File: src/rtl/light_driver.sv
// -----------------------------------------------------------------------------
// light_driver
//
// Receiving end of the master_fsm mode/shift interface. Holds the BLINK1 and
// BLINK2 rate settings, divides the clock into base ticks and drives the bike
// lamp as steady off, steady on, a square wave (BLINK1) or a double-flash
// pattern (BLINK2).
//
// Parameters:
//   TICK_DIV        clock cycles per base tick (2..65535)
//
// Ports:
//   clk             system clock, rising edge
//   reset           asynchronous, active-high reset
//   state[3:0]      one-hot mode: 0001 OFF, 0010 ON, 0100 BLINK1, 1000 BLINK2
//   f1_shift_left   1-cycle pulse, BLINK1 faster (honoured only in BLINK1)
//   f1_shift_right  1-cycle pulse, BLINK1 slower (honoured only in BLINK1)
//   f2_shift_left   1-cycle pulse, BLINK2 faster (honoured only in BLINK2)
//   f2_shift_right  1-cycle pulse, BLINK2 slower (honoured only in BLINK2)
//   light           registered lamp drive
//   f1_rate[1:0]    current BLINK1 rate index (half period = 2^(3-r) ticks)
//   f2_rate[1:0]    current BLINK2 rate index (slot length = 2^(3-r) ticks)
// -----------------------------------------------------------------------------
module light_driver #(
  parameter int TICK_DIV = 1000
) (
  input  logic       clk,
  input  logic       reset,
  input  logic [3:0] state,
  input  logic       f1_shift_left,
  input  logic       f1_shift_right,
  input  logic       f2_shift_left,
  input  logic       f2_shift_right,
  output logic       light,
  output logic [1:0] f1_rate,
  output logic [1:0] f2_rate
);

  localparam int TICK_W = (TICK_DIV > 1) ? $clog2(TICK_DIV) : 1;
  localparam logic [TICK_W-1:0] TICK_LAST = TICK_W'(TICK_DIV - 1);

  localparam logic [3:0] ST_OFF    = 4'b0001;
  localparam logic [3:0] ST_ON     = 4'b0010;
  localparam logic [3:0] ST_BLINK1 = 4'b0100;
  localparam logic [3:0] ST_BLINK2 = 4'b1000;

  // Double flash: bit n is the lamp level during slot n (slots 0 and 2 lit).
  localparam logic [7:0] SLOT_PATTERN = 8'b0000_0101;

  logic [TICK_W-1:0] tick_cnt, tick_cnt_nxt;
  logic [2:0]        ph_cnt, ph_cnt_nxt;
  logic [2:0]        slot, slot_nxt;
  logic              blink_q, blink_nxt;
  logic [3:0]        prev_state;
  logic              light_nxt;
  logic [1:0]        f1_rate_nxt, f2_rate_nxt;
  logic              mode_change;
  logic              tick;

  // Last phase-counter value of a half period: H-1 with H = 2^(3-r).
  function automatic logic [2:0] half_last(input logic [1:0] r);
    logic [2:0] res;
    case (r)
      2'd0:    res = 3'd7;
      2'd1:    res = 3'd3;
      2'd2:    res = 3'd1;
      default: res = 3'd0;
    endcase
    return res;
  endfunction

  // Saturating rate step; simultaneous left and right cancel out.
  function automatic logic [1:0] rate_step(input logic [1:0] r,
                                           input logic       faster,
                                           input logic       slower);
    logic [1:0] res;
    res = r;
    if (faster && !slower && (r != 2'd3)) res = r + 2'd1;
    else if (slower && !faster && (r != 2'd0)) res = r - 2'd1;
    return res;
  endfunction

  assign mode_change = (state != prev_state);
  assign tick        = (tick_cnt == TICK_LAST);

  always_comb begin
    tick_cnt_nxt = tick_cnt;
    ph_cnt_nxt   = ph_cnt;
    slot_nxt     = slot;
    blink_nxt    = blink_q;
    light_nxt    = 1'b0;

    if (mode_change) begin
      // Fresh entry: prescaler clears too, so the first phase is exactly H ticks.
      tick_cnt_nxt = '0;
      ph_cnt_nxt   = 3'd0;
      slot_nxt     = 3'd0;
      blink_nxt    = 1'b1;
    end else begin
      tick_cnt_nxt = tick ? '0 : tick_cnt + TICK_W'(1);
      if (tick) begin
        // >= rather than == so a rate raised mid-phase ends the phase at the
        // next tick instead of counting past the new limit.
        if (state == ST_BLINK1) begin
          if (ph_cnt >= half_last(f1_rate)) begin
            ph_cnt_nxt = 3'd0;
            blink_nxt  = ~blink_q;
          end else begin
            ph_cnt_nxt = ph_cnt + 3'd1;
          end
        end else if (state == ST_BLINK2) begin
          if (ph_cnt >= half_last(f2_rate)) begin
            ph_cnt_nxt = 3'd0;
            slot_nxt   = slot + 3'd1;
          end else begin
            ph_cnt_nxt = ph_cnt + 3'd1;
          end
        end
      end
    end

    // Lamp follows the post-edge phase so entry shows the lit phase at once.
    case (state)
      ST_OFF:    light_nxt = 1'b0;
      ST_ON:     light_nxt = 1'b1;
      ST_BLINK1: light_nxt = blink_nxt;
      ST_BLINK2: light_nxt = SLOT_PATTERN[slot_nxt];
      default:   light_nxt = 1'b0;
    endcase

    f1_rate_nxt = (state == ST_BLINK1) ?
                  rate_step(f1_rate, f1_shift_left, f1_shift_right) : f1_rate;
    f2_rate_nxt = (state == ST_BLINK2) ?
                  rate_step(f2_rate, f2_shift_left, f2_shift_right) : f2_rate;
  end

  always_ff @(posedge clk or posedge reset) begin
    if (reset) begin
      tick_cnt   <= '0;
      ph_cnt     <= 3'd0;
      slot       <= 3'd0;
      blink_q    <= 1'b0;
      prev_state <= ST_OFF;
      light      <= 1'b0;
      f1_rate    <= 2'd1;
      f2_rate    <= 2'd1;
    end else begin
      tick_cnt   <= tick_cnt_nxt;
      ph_cnt     <= ph_cnt_nxt;
      slot       <= slot_nxt;
      blink_q    <= blink_nxt;
      prev_state <= state;
      light      <= light_nxt;
      f1_rate    <= f1_rate_nxt;
      f2_rate    <= f2_rate_nxt;
    end
  end

endmodule
File: config.mk
export PLATFORM = asap7
export DESIGN_NAME = light_driver
export DESIGN_NICKNAME = d
export VERILOG_FILES = /design/src/rtl/light_driver.sv
export SDC_FILE = /design/constraint.sdc
export NUM_CORES = 1
export LEC_CHECK = 0
export BUFFER_PORTS_ARGS = -buffer_cell BUFx4_ASAP7_75t_R
export CAP_MARGIN = 40
export CORE_ASPECT_RATIO = 1.1
export CORE_MARGIN = 1
export CORE_UTILIZATION = 55
export CORNER = BC
export DETAILED_ROUTE_END_ITERATION = 8
export MAX_ROUTING_LAYER = M5
export PLACE_DENSITY = 0.84
export RECOVER_POWER = 25
export SLEW_MARGIN = 5
export SYNTH_ARGS = -nofsm -noshare
export SYNTH_HDL_FRONTEND = slang
export SYNTH_SLANG_ARGS = --single-unit
File: constraint.sdc
# times in ps, capacitances in fF
create_clock -name clk -period 301 [get_ports clk]
set_input_delay 45.15 -clock clk [delete_from_list [all_inputs] [get_ports clk]]
set_output_delay 45.15 -clock clk [all_outputs]
set_load 0.5 [all_outputs]
Word level (Yosys, flattened, before mapping) --
Memory sizes are Yosys's and may differ from the RTL's. Index checks and enable logic that the tools add are counted.
Storage, ports and cells: word-level logic and storage cells 86, bits in registers 26, bits in read-only memories 8, bits of input ports 10, output and inout port bits 5, memories kept 1
Operators by class: $add $sub $neg 7, equal/unequal tests 11, bitwise operators 1, mux-type cells 32, order comparisons 3, reductions and logical operators 23
Memories:
- (name not given) | words 8, bits a word 1, read ports 1, clocked after Yosys merged registers in 0, write ports 0, RTL line 127 | ST_BLINK2: light_nxt = SLOT_PATTERN[slot_nxt];
Operator list (number):
- 2-to-1 mux 3 bit | 18
- 2-to-1 mux 10 bit | 2
- one-hot mux 3 bit (3 select lines) | 2
- adder 10 x 1 -> 10 bit (second input constant) | 1
- equality test 10 bit (second input constant) | 1
- nonzero test 2 bit | 5
- logical AND 1 bit | 8
- 2-to-1 mux 2 bit | 4
- adder 3 x 1 -> 3 bit (second input constant) | 2
- greater-or-equal comparator 3 bit | 2
- AND reduction 2 bit | 3
- 2-to-1 mux 1 bit | 5
- adder 2 x 1 -> 2 bit (second input constant) | 2
- equality test 2 x 1 -> 1 bit (second input constant) | 2
- equality test 2 bit (second input constant) | 2
- equality test 4 x 2 -> 1 bit (second input constant) | 1
- equality test 4 x 3 -> 1 bit (second input constant) | 1
- equality test 4 bit (second input constant) | 1
- zero test 1 bit | 4
- zero test 2 bit | 2
- < comparator 3 x 4 -> 1 bit (second input constant) | 1
- != test 2 bit (second input constant) | 2
- != test 4 bit | 1
- subtractor 2 x 1 -> 2 bit (second input constant) | 2
- other kinds (3) | 3

Logic depth before layout (Yosys ltp) --
Gate-level depths: netlist of the first run.
word-level depth 15, depth in mapped cells 7

Worst setup path before layout of the first run --
Ideal clock, no wire load.
kind register -> register, start point register tick_cnt[0], end point register light, library setup time 5.7 ps, period minus slack after synthesis 222.1 ps, setup slack 78.9 ps, cell stages (with the launch flop) 7, arrival 216.4 ps, cells stage by stage DFFASRHQNx1 > OR3x2 > OR4x2 > OR4x1 > OR3x1 > AO21x1 > AO221x2
Between the ends: longest elaborated chain between the ends 6, elaborated cells on any way between the ends 8, classes of those cells 1 x eq/ne; 6 x mux; 1 x memory
Ends and longest elaborated chain:
- from (decl) | RTL line 50 | logic [TICK_W-1:0] tick_cnt, tick_cnt_nxt;
- from (signal assigned) | RTL line 148 | tick_cnt <= tick_cnt_nxt;
- equality test 10 bit * | RTL line 84 | assign tick = (tick_cnt == TICK_LAST);
- 2-to-1 mux 3 bit | RTL line 101 | if (tick) begin
- 2-to-1 mux 3 bit | RTL line 93 | if (mode_change) begin
- memory (8 x 1 bit)
- 2-to-1 mux 1 bit (implied by the code) | RTL line 127
- one-hot mux 1 bit (3 select lines) * | RTL line 123 | case (state)
- named net light_nxt | RTL line 55 | logic light_nxt;
- to (signal assigned) | RTL line 153 | light <= light_nxt;
- to (decl) | RTL line 34 | output logic light,
The timed path passes the listed nets; every way through them passes the cells marked *. The select of a mux whose other input is x is not followed. A chain may end at the register's enable or synchronous reset.

Worst setup path after layout of the first run --
Ends and elaborated chain as after synthesis.

==> results of run 1 <==
-- routing by layer --
metal	global-route usage, %	share of wire (%)	up-vias
M7	-	0	-
M4	1.53	4.9	11
M3	14.9	56	64
M1	-	-	567
M2	14.9	36	810
M6	-	0	0
M5	2.18	2.9	0
-- cell families (layout without fill, tap and decap cells) --
| kind of cell | count (synthesis) | count (layout) |
|---|---|---|
| AO/OA/AOI/OAI | 31 | 31 |
| XOR/XNOR | 8 | 8 |
| adder cells (fa/ha/maj) | 1 | 1 |
| buffers and inverters | 22 | 36 |
| flip-flops | 26 | 26 |
| other | 1 | 26 |
| AND/OR/NAND/NOR | 62 | 62 |
-- flip-flops by register name, summed over array words and instances, names as in the netlist --
name and flops:
prev_state 4, f2_rate 2, tick_cnt 10, slot 3
f1_rate 2, ph_cnt 3, blink_q 1, light 1
-- power breakdown --
group / switching (mW) / internal, mW
Combinational: 0.0187 / 0.0193
Sequential: 0.00325 / 0.0864
Clock: 0.0383 / 0.0286
Total: 0.0603 / 0.134
-- per-stage QoR --
| step | hold slack, ps | setup WS [ps] | util [%] |
|---|---|---|---|
| global placement | 43.2 | 74.8 | 68.4 |
| detailed placement | 44.1 | 70.8 | 68.4 |
| floorplan | 35.2 | 78.9 | - |
| global route | 7.22 | 62.1 | 69.4 |
| finish | 10.1 | 68.0 | 69.4 |
| CTS | 9.58 | 68.7 | 69.4 |
-- cell usage in the layout (no fill, tap or decap), drive strengths merged --
master,instances
AND2,8
AND3,14
AND4,2
AO21,9
AO221,1
AO222,1
AOI21,2
BUF,19
DFFASRHQN,26
INV,17
MAJ,1
NAND2,7
NOR2,9
OA21,10
OA211,2
OAI21,6
OR2,3
OR3,10
OR4,8
OR5,1
TIEHI,26
XNOR2,1
XOR2,7
-- worst max-delay path: stages, from the launching register on --
cell and delay (ps):
DFFASRHQNx1 56, OR3x2 35, OR4x2 42, OR4x1 35
OR3x1 23, AO21x1 17, AO221x2 24
-- worst paths after layout --
check / from / endpoint / slack (ps) / cells past startpoint
worst max-delay path: tick_cnt[0] / light / 68 / 6
worst min-delay path: state[2] / prev_state[2] / 10 / 1
worst max register to register: tick_cnt[0] / light / 68 / 6
worst min register to register: f1_rate[1] / f1_rate[1] / 45 / 1
max in group asynchronous: reset / tick_cnt[7] / 212 / 3
min in group asynchronous: reset / ph_cnt[0] / 27 / 2
-- final cells by class --
| class | instances | area, um2 | area share, % |
|---|---|---|---|
| timing repair buffer | 15 | 1.52 | 5.97 |
| tap | 46 | 1.34 | 5.28 |
| tie | 26 | 1.14 | 4.48 |
| inverter | 17 | 0.744 | 2.93 |
| multi-input combinational | 102 | 10.4 | 41.0 |
| sequential | 26 | 9.86 | 38.8 |
| clock buffer | 4 | 0.394 | 1.55 |
==> impl_metrics.yaml, run 1 <==
status:
  status: "finished, final reports clean"
placed_design:
  dp_hpwl_um: 284
  place_inst: 232
  place.gp.congestion: 0.556
  portBuffers: 14
  place_area_um2: 25.0
worst_setup_path:
  cp.required_ps: 338
  cp_max_fo: 7
  endpoint_kind: "flop"
  arrival_ps: 270
  start_kind: "flop"
  criticalPathCategory: "flop to flop"
floorplan:
  die_x_um: 7.96
  start_util_pct: 58.8
  dieArea_um2: 68.1
  rows: 23
  die_h_um: 8.55
  core_um2: 36.6
  top_level_ports: 15
detailed_routing:
  wl_um: 350
  drc: 0
  vias: 1452
  drt_iter0_markers: 36
  wl_per_cell_um: 1.48
  wl_m4_um: 17
  final_antenna_net_count: 0
  routed-wl-m3_um: 196
  avgViaCountPerCell: 6.15
  wl_m2_um: 126
  drtPass1Iterations: 2
sta:
  relSlewSlack_pct: 70.4
  finalCriticalPeriod_ps: 233
  worstMarginPinSlew_ps: 94.7
  period_share_pct: 77.4
  slew_violations: 0
  hold_violations: 0
  finClkSkew_ps: 3.20
  setup_tns_ps: 0
  setup_viol: 0
  max_freq_ghz: 4.29
  rsz0062_at_grt: "false"
clocking:
  hold_buffers: 0
  htreeDepth: 1
  cts-root-buf: "BUFx2"
  cts_tree: "done"
  cts.clk_slew.worst_paths_ps: 31
  clk_latency_ps: 37
  clk_path_buf_depth: 2
  postCtsSetupRepairBufs: 0
  cts.sinks: 26
  numCtsBuffers: 3
  cts_resized: 0
flow_run:
  drv_cap: 0
yosys:
  netlist.area_leader.share_pct: 45.9
  synth-seq-cells: 26
  synth_comb_area_leader: "simple AND/OR/NAND/NOR gates"
  yosysMostFrequentCell: "DFFASRHQNx1"
  yosys-top-cells-area: "DFFASRHQNx1, AND3x1, XOR2x2"
  syn_avg_cell_area_um2: 0.142
  synthSimpleGateAreaFrac_pct: 26.4
  synth_area_um2: 21.5
  yosysWarnings: 1
  ys_seq_area_share_pct: 45.9
  synth_compound_area_share_pct: 15.4
  synthXorXnorAreaFrac_pct: 5.97
  syn_inst: 151
  ys.flop_type: "DFFASRHQNx1"
  synth-async-reset-ratio_pct: 100
  ys_top_cells_by_count: "DFFASRHQNx1, INVx1, AND3x1"
  synth_cell_types: 27
  synth_area_leader_cell: "DFFASRHQNx1"
  synthAdderAreaFrac_pct: 0.611
global_routing:
  grt_pass1_vias: 1457
  grt_first_pass_wirelength_um: 610
  grt_usage_pct: 8.99
  grt_remaining_overflow: 0
  grt_max_degree: 15
final_layout:
  fill_cells: 190
  antenna_cells: 0
  finalInstanceArea_um2: 25.4
  nets: 201
  drive_gt1_share_pct: 29.5
  fin_cells: 236
  syn2layout_area_growth_pct: 18.2
pwr:
  ir_drop_mv: 4.61
  power_mw: 0.195
  power_density_nw_per_um2: 7670
  power_leakage_nw: 12.4
worst_hold_path:
  hold_class: "input pin to flop"
No activity file was read; power rests on OpenSTA's default activity.
==> run 2: changes to the inputs <==
CORE_UTILIZATION = 53   (was 55)
PLACE_DENSITY = 0.85   (was 0.84)
clock period = 200 ps   (was 301 ps; I/O delays follow)
==> impl_metrics.yaml, run 2 (same netlist as run 1, synthesis figures left out) <==
sta:
  hold_violations: 0
  finClkSkew_ps: 4.56
  fin_ws_ps: -13.8
  finalCriticalPeriod_ps: 214
  setup_tns_ps: -43.3
  period_share_pct: 107
  slew_violations: 0
  relSlewSlack_pct: 80.3
  setup_viol: 6
  rsz0062_at_grt: "true"
  worstMarginPinSlew_ps: 62.9
  max_freq_ghz: 4.68
worst_setup_path:
  cp_max_fo: 5
  cp-endpoint: "ph_cnt[1]"
  max_stage_delay_ps: 48
  cpMostUsedCell: "OA21x2"
  arrival_ps: 239
  endpoint_kind: "flop"
  r2r_slack_ps: -14
  crit_cells: 7
  cp.required_ps: 225
  path_delay_family: "simple AND/OR/NAND/NOR gates"
  reg2reg_to: "ph_cnt[1]"
  cp-startpoint: "tick_cnt[5]"
  start_kind: "flop"
  path_cells: "OR4x1 -> OR4x2 -> BUFx3 -> AOI21x1 -> AND3x1 -> OA21x2 -> OA21x2"
  criticalPathCategory: "flop to flop"
  critPathBufInv: 1
  crit_slowest_cell: "DFFASRHQNx1"
  r2r-start: "tick_cnt[5]"
  r2r_cells: 7
final_layout:
  fill_cells: 182
  reg_top3: "tick_cnt: 10 flops, prev_state: 4 flops"
  final_cell_mix: "DFFASRHQNx1, TIEHIx1, BUFx3, INVx1"
  antenna_cells: 0
  regMostFlops: "tick_cnt"
  drive_gt1_share_pct: 39.4
  syn2layout_area_growth_pct: 31.2
  nets: 232
  largest_register_ffs: 10
  fin_cells: 269
pwr:
  intPower_mw: 0.189
  switching_share_pct: 33.9
  power_leakage_nw: 16.8
  power.switching_mw: 0.0969
  seqPwrFrac_pct: 46.4
  pwr-share-comb_pct: 23.6
  power_density_nw_per_um2: 10100
  ir_drop_mv: 2.82
  pwr-share-clk_pct: 29.9
detailed_routing:
  drc: 0
  drt_iter0_markers: 30
  wl_per_cell_um: 1.43
  vias: 1567
  drtPass1Iterations: 2
  avgViaCountPerCell: 5.83
  wl_um: 386
  final_antenna_net_count: 0
global_routing:
  grt_remaining_overflow: 0
  grt_max_degree: 21
  grt_usage_pct: 9.32
  grt_first_pass_wirelength_um: 652
  grt_pass1_vias: 1541
floorplan:
  start_util_pct: 55.3
  top_level_ports: 15
  die_x_um: 8.07
  rows: 24
  dieArea_um2: 70.0
  core_um2: 38.8
  die_h_um: 8.68
clocking:
  cts-root-buf: "BUFx2"
  cts_tree: "done"
  clk_latency_ps: 39
  cts.clk_slew.worst_paths_ps: 34
  clk_path_buf_depth: 2
  numCtsBuffers: 3
  htreeDepth: 1
  cts.sinks: 26
placed_design:
  place_inst: 257
  place.gp.congestion: 0.603
  portBuffers: 14
  dp_hpwl_um: 304
status:
  violations: "setup timing"
  status: "finished, violations left"
flow_run:
  drv_cap: 0
worst_hold_path:
  hold_class: "input pin to async pin"
[run 2: changes by cell type in the layout (fill, tap and decap cells not counted)]
cell    previous run  this run
BUFx3              1        25
BUFx2              3         8
BUFx6f             0         2
BUFx8              1         0
INVx3              0         1
OR2x2              3         2
OR2x6              0         1
[run 2: cell type report]
type                    instances  area [um2]  area share, %
clock buffers                   3       0.219          0.776
multi-input cells             102        10.5           37.2
clock inverters                 1      0.0729          0.259
tie cells                      26        1.14           4.04
well taps                      48        1.40           4.97
inverters                      17       0.744           2.64
repair buffers                 46        4.27           15.2
flip-flops and latches         26        9.86           35.0
[run 2: stage by stage]
step | power [mW] | cell area, um2 | utilization [%] | hold WS, ps | setup WS (ps)
2_1_floorplan | 0.177 | 22.6 | - | 20.0 | -20.9
3_3_place_gp | 0.201 | 27.1 | 69.8 | 39.1 | -8.77
3_5_place_dp | 0.202 | 27.1 | 69.8 | 39.2 | -13.2
4_1_cts | 0.287 | 28.0 | 72.1 | 1.62 | -12.8
5_1_grt | 0.294 | 28.2 | 72.6 | 0.345 | -17.9
6_report | 0.286 | 28.2 | 72.6 | 2.02 | -13.8
[run 2: layer usage]
metal | up-vias | track usage, % | wire, um
M4 | 13 | 2.21 | 28
M3 | 72 | 15.7 | 217
M1 | 629 | - | -
M2 | 853 | 14.0 | 127
M7 | - | - | 0
M5 | 0 | 2.70 | 13
M6 | 0 | - | 0
[run 2: timing repair]
item	CTS	global route
gates resized for setup	2	0
pin swaps	5	10
hold endpoints to repair	4	0
setup buffers	2	3
hold buffers	4	0
setup endpoints to repair	6	8
cloned	0	0
[run 2: power by group through the flow]
stage,Sequential [mW],Clock (mW),Combinational [mW]
6_report,0.133,0.0856,0.0675
5_1_grt,0.133,0.0907,0.0703
4_1_cts,0.133,0.0865,0.0674
3_5_place_dp,0.137,0,0.0656
3_3_place_gp,0.137,0,0.0646
2_1_floorplan,0.138,0,0.0385
[run 2: worst min path at each step]
| stage | from | end | slack, ps |
|---|---|---|---|
| 2_1_floorplan | state[0] | prev_state[0] | 20 |
| 3_3_place_gp | state[2] | prev_state[2] | 39 |
| 3_5_place_dp | state[2] | prev_state[2] | 39 |
| 4_1_cts | reset | ph_cnt[0] | 2 |
| 5_1_grt | reset | f2_rate[1] | 0.3 |
| 6_report | reset | f2_rate[1] | 2 |
==> run 3: changes to the inputs <==
CELL_PAD_IN_SITES_DETAIL_PLACEMENT = 1   (was not set)
CELL_PAD_IN_SITES_GLOBAL_PLACEMENT = 2   (was not set)
CORE_MARGIN = 2   (was 1)
CORE_UTILIZATION = 36   (was 53)
==> impl_metrics.yaml, run 3 (same netlist as run 1, synthesis figures left out) <==
sta:
  relSlewSlack_pct: 75.7
  finClkSkew_ps: 3.19
  worstMarginPinSlew_ps: 77.9
  fin_ws_ps: -12.7
  period_share_pct: 106
  finalCriticalPeriod_ps: 213
  hold_violations: 0
  setup_viol: 5
  setup_tns_ps: -48.3
  slew_violations: 0
  rsz0062_at_grt: "true"
  max_freq_ghz: 4.70
worst_setup_path:
  criticalPathCategory: "flop to flop"
  endpoint_kind: "flop"
  arrival_ps: 249
  cp_max_fo: 4
  cp.required_ps: 236
  start_kind: "flop"
  r2r-start: "tick_cnt[2]"
  r2r_slack_ps: -13
  cp-startpoint: "tick_cnt[2]"
global_routing:
  grt_usage_pct: 5.40
  grt_remaining_overflow: 0
  grt_pass1_vias: 1655
  grt_max_degree: 15
  grt_first_pass_wirelength_um: 739
clocking:
  cts.clk_slew.worst_paths_ps: 32
  cts_tree: "done"
  numCtsBuffers: 3
  cts-root-buf: "BUFx2"
  htreeDepth: 1
  clk_latency_ps: 38
  cts.sinks: 26
  clk_path_buf_depth: 2
final_layout:
  nets: 238
  antenna_cells: 0
  drive_gt1_share_pct: 41.0
  fill_cells: 390
  final_common_cell: "BUFx3"
  final_cell_mix: "BUFx3, DFFASRHQNx1, TIEHIx1, INVx1"
  syn2layout_area_growth_pct: 35.7
  largest_register_ffs: 10
  reg_top3: "tick_cnt: 10 flops, prev_state: 4 flops"
  regMostFlops: "tick_cnt"
pwr:
  power_leakage_nw: 17.8
  power_mw: 0.304
  power_density_nw_per_um2: 10400
  ir_drop_mv: 2.86
floorplan:
  top_level_ports: 15
  die_h_um: 12.1
  dieArea_um2: 138
  die_x_um: 11.4
  rows: 29
  start_util_pct: 37.6
  core_um2: 57.1
detailed_routing:
  final_antenna_net_count: 0
  wl_m2_um: 145
  routed-wl-m3_um: 256
  drtPass1Iterations: 2
  wl_per_cell_um: 1.59
  wl_m4_um: 36
  avgViaCountPerCell: 5.68
  drc: 0
  wl_um: 452
  drt_iter0_markers: 23
  vias: 1620
worst_hold_path:
  hold_class: "input pin to flop"
  holdCritStartpoint: "state[2]"
placed_design:
  dp_hpwl_um: 368
  place.gp.congestion: 0.636
  portBuffers: 14
status:
  violations: "setup timing"
  status: "finished, violations left"
flow_run:
  drv_cap: 0
[run 3: cell count changes in the layout (fill, tap and decap cells not counted)]
cell,previous run,this run
BUFx2,8,7
BUFx3,25,30
BUFx6f,2,4
BUFx8,0,1
INVx3,1,0
OR2x2,2,3
OR2x6,1,0
[run 3: path summary, 6_finish.rpt]
path / end / cells past startpoint
max: light / 6
min: prev_state[2] / 2
max reg2reg: light / 6
min reg2reg: f1_rate[1] / 1
max in group asynchronous: tick_cnt[3] / 3
min in group asynchronous: blink_q / 2
[run 3: layout make-up]
| type | instances | area (um2) | share of cell area, % |
|---|---|---|---|
| tap | 58 | 1.69 | 5.80 |
| inverter | 17 | 0.744 | 2.55 |
| sequential | 26 | 9.86 | 33.8 |
| multi-input combinational | 102 | 10.4 | 35.7 |
| tie | 26 | 1.14 | 3.90 |
| timing repair buffer | 52 | 4.93 | 16.9 |
| clock buffer | 4 | 0.394 | 1.35 |
[run 3: stage by stage]
step / setup WS [ps] / area, um2 / instances / utilization [%] / hold WS, ps
floorplan: -20.9 / 22.6 / 176 / - / 20.0
CTS: -11.0 / 28.8 / 281 / 50.4 / 4.50
detailed placement: -11.9 / 27.6 / 268 / 48.3 / 39.3
global route: -16.1 / 29.1 / 285 / 51.1 / 3.13
global placement: -8.41 / 27.6 / 268 / 48.3 / 39.3
finish: -12.7 / 29.1 / 285 / 51.1 / 5.67
[run 3: report_power, final]
group / switching, mW / total (mW) / internal [mW]
clock: 0.0596 / 0.103 / 0.0432
sequential: 0.00251 / 0.133 / 0.130
combinational: 0.0327 / 0.0689 / 0.0362
[run 3: routing by layer]
layer  vias to the layer above  global-route usage, %  share of wire, %
M7                           -                      -                 0
M1                         641                      -                 -
M6                           0                      -                 0
M3                          56                   9.68                57
M5                           0                   1.67               2.9
M4                           9                   1.79               8.0
M2                         914                   6.79                32
[run 3: what timing repair did]
item | CTS | global route
setup buffers | 6 | 4
hold endpoints to repair | 3 | 0
setup endpoints to repair | 6 | 8
hold buffers | 3 | 0
pin swaps | 6 | 11
resized for setup | 2 | 1
[run 3: worst max-delay path, cell delays in order, from the launching register on]
cell and delay (ps):
DFFASRHQNx1 48, OR3x2 29, OR4x2 37, OR4x1 33, OR3x1 23, AO21x1 17
AO221x2 24
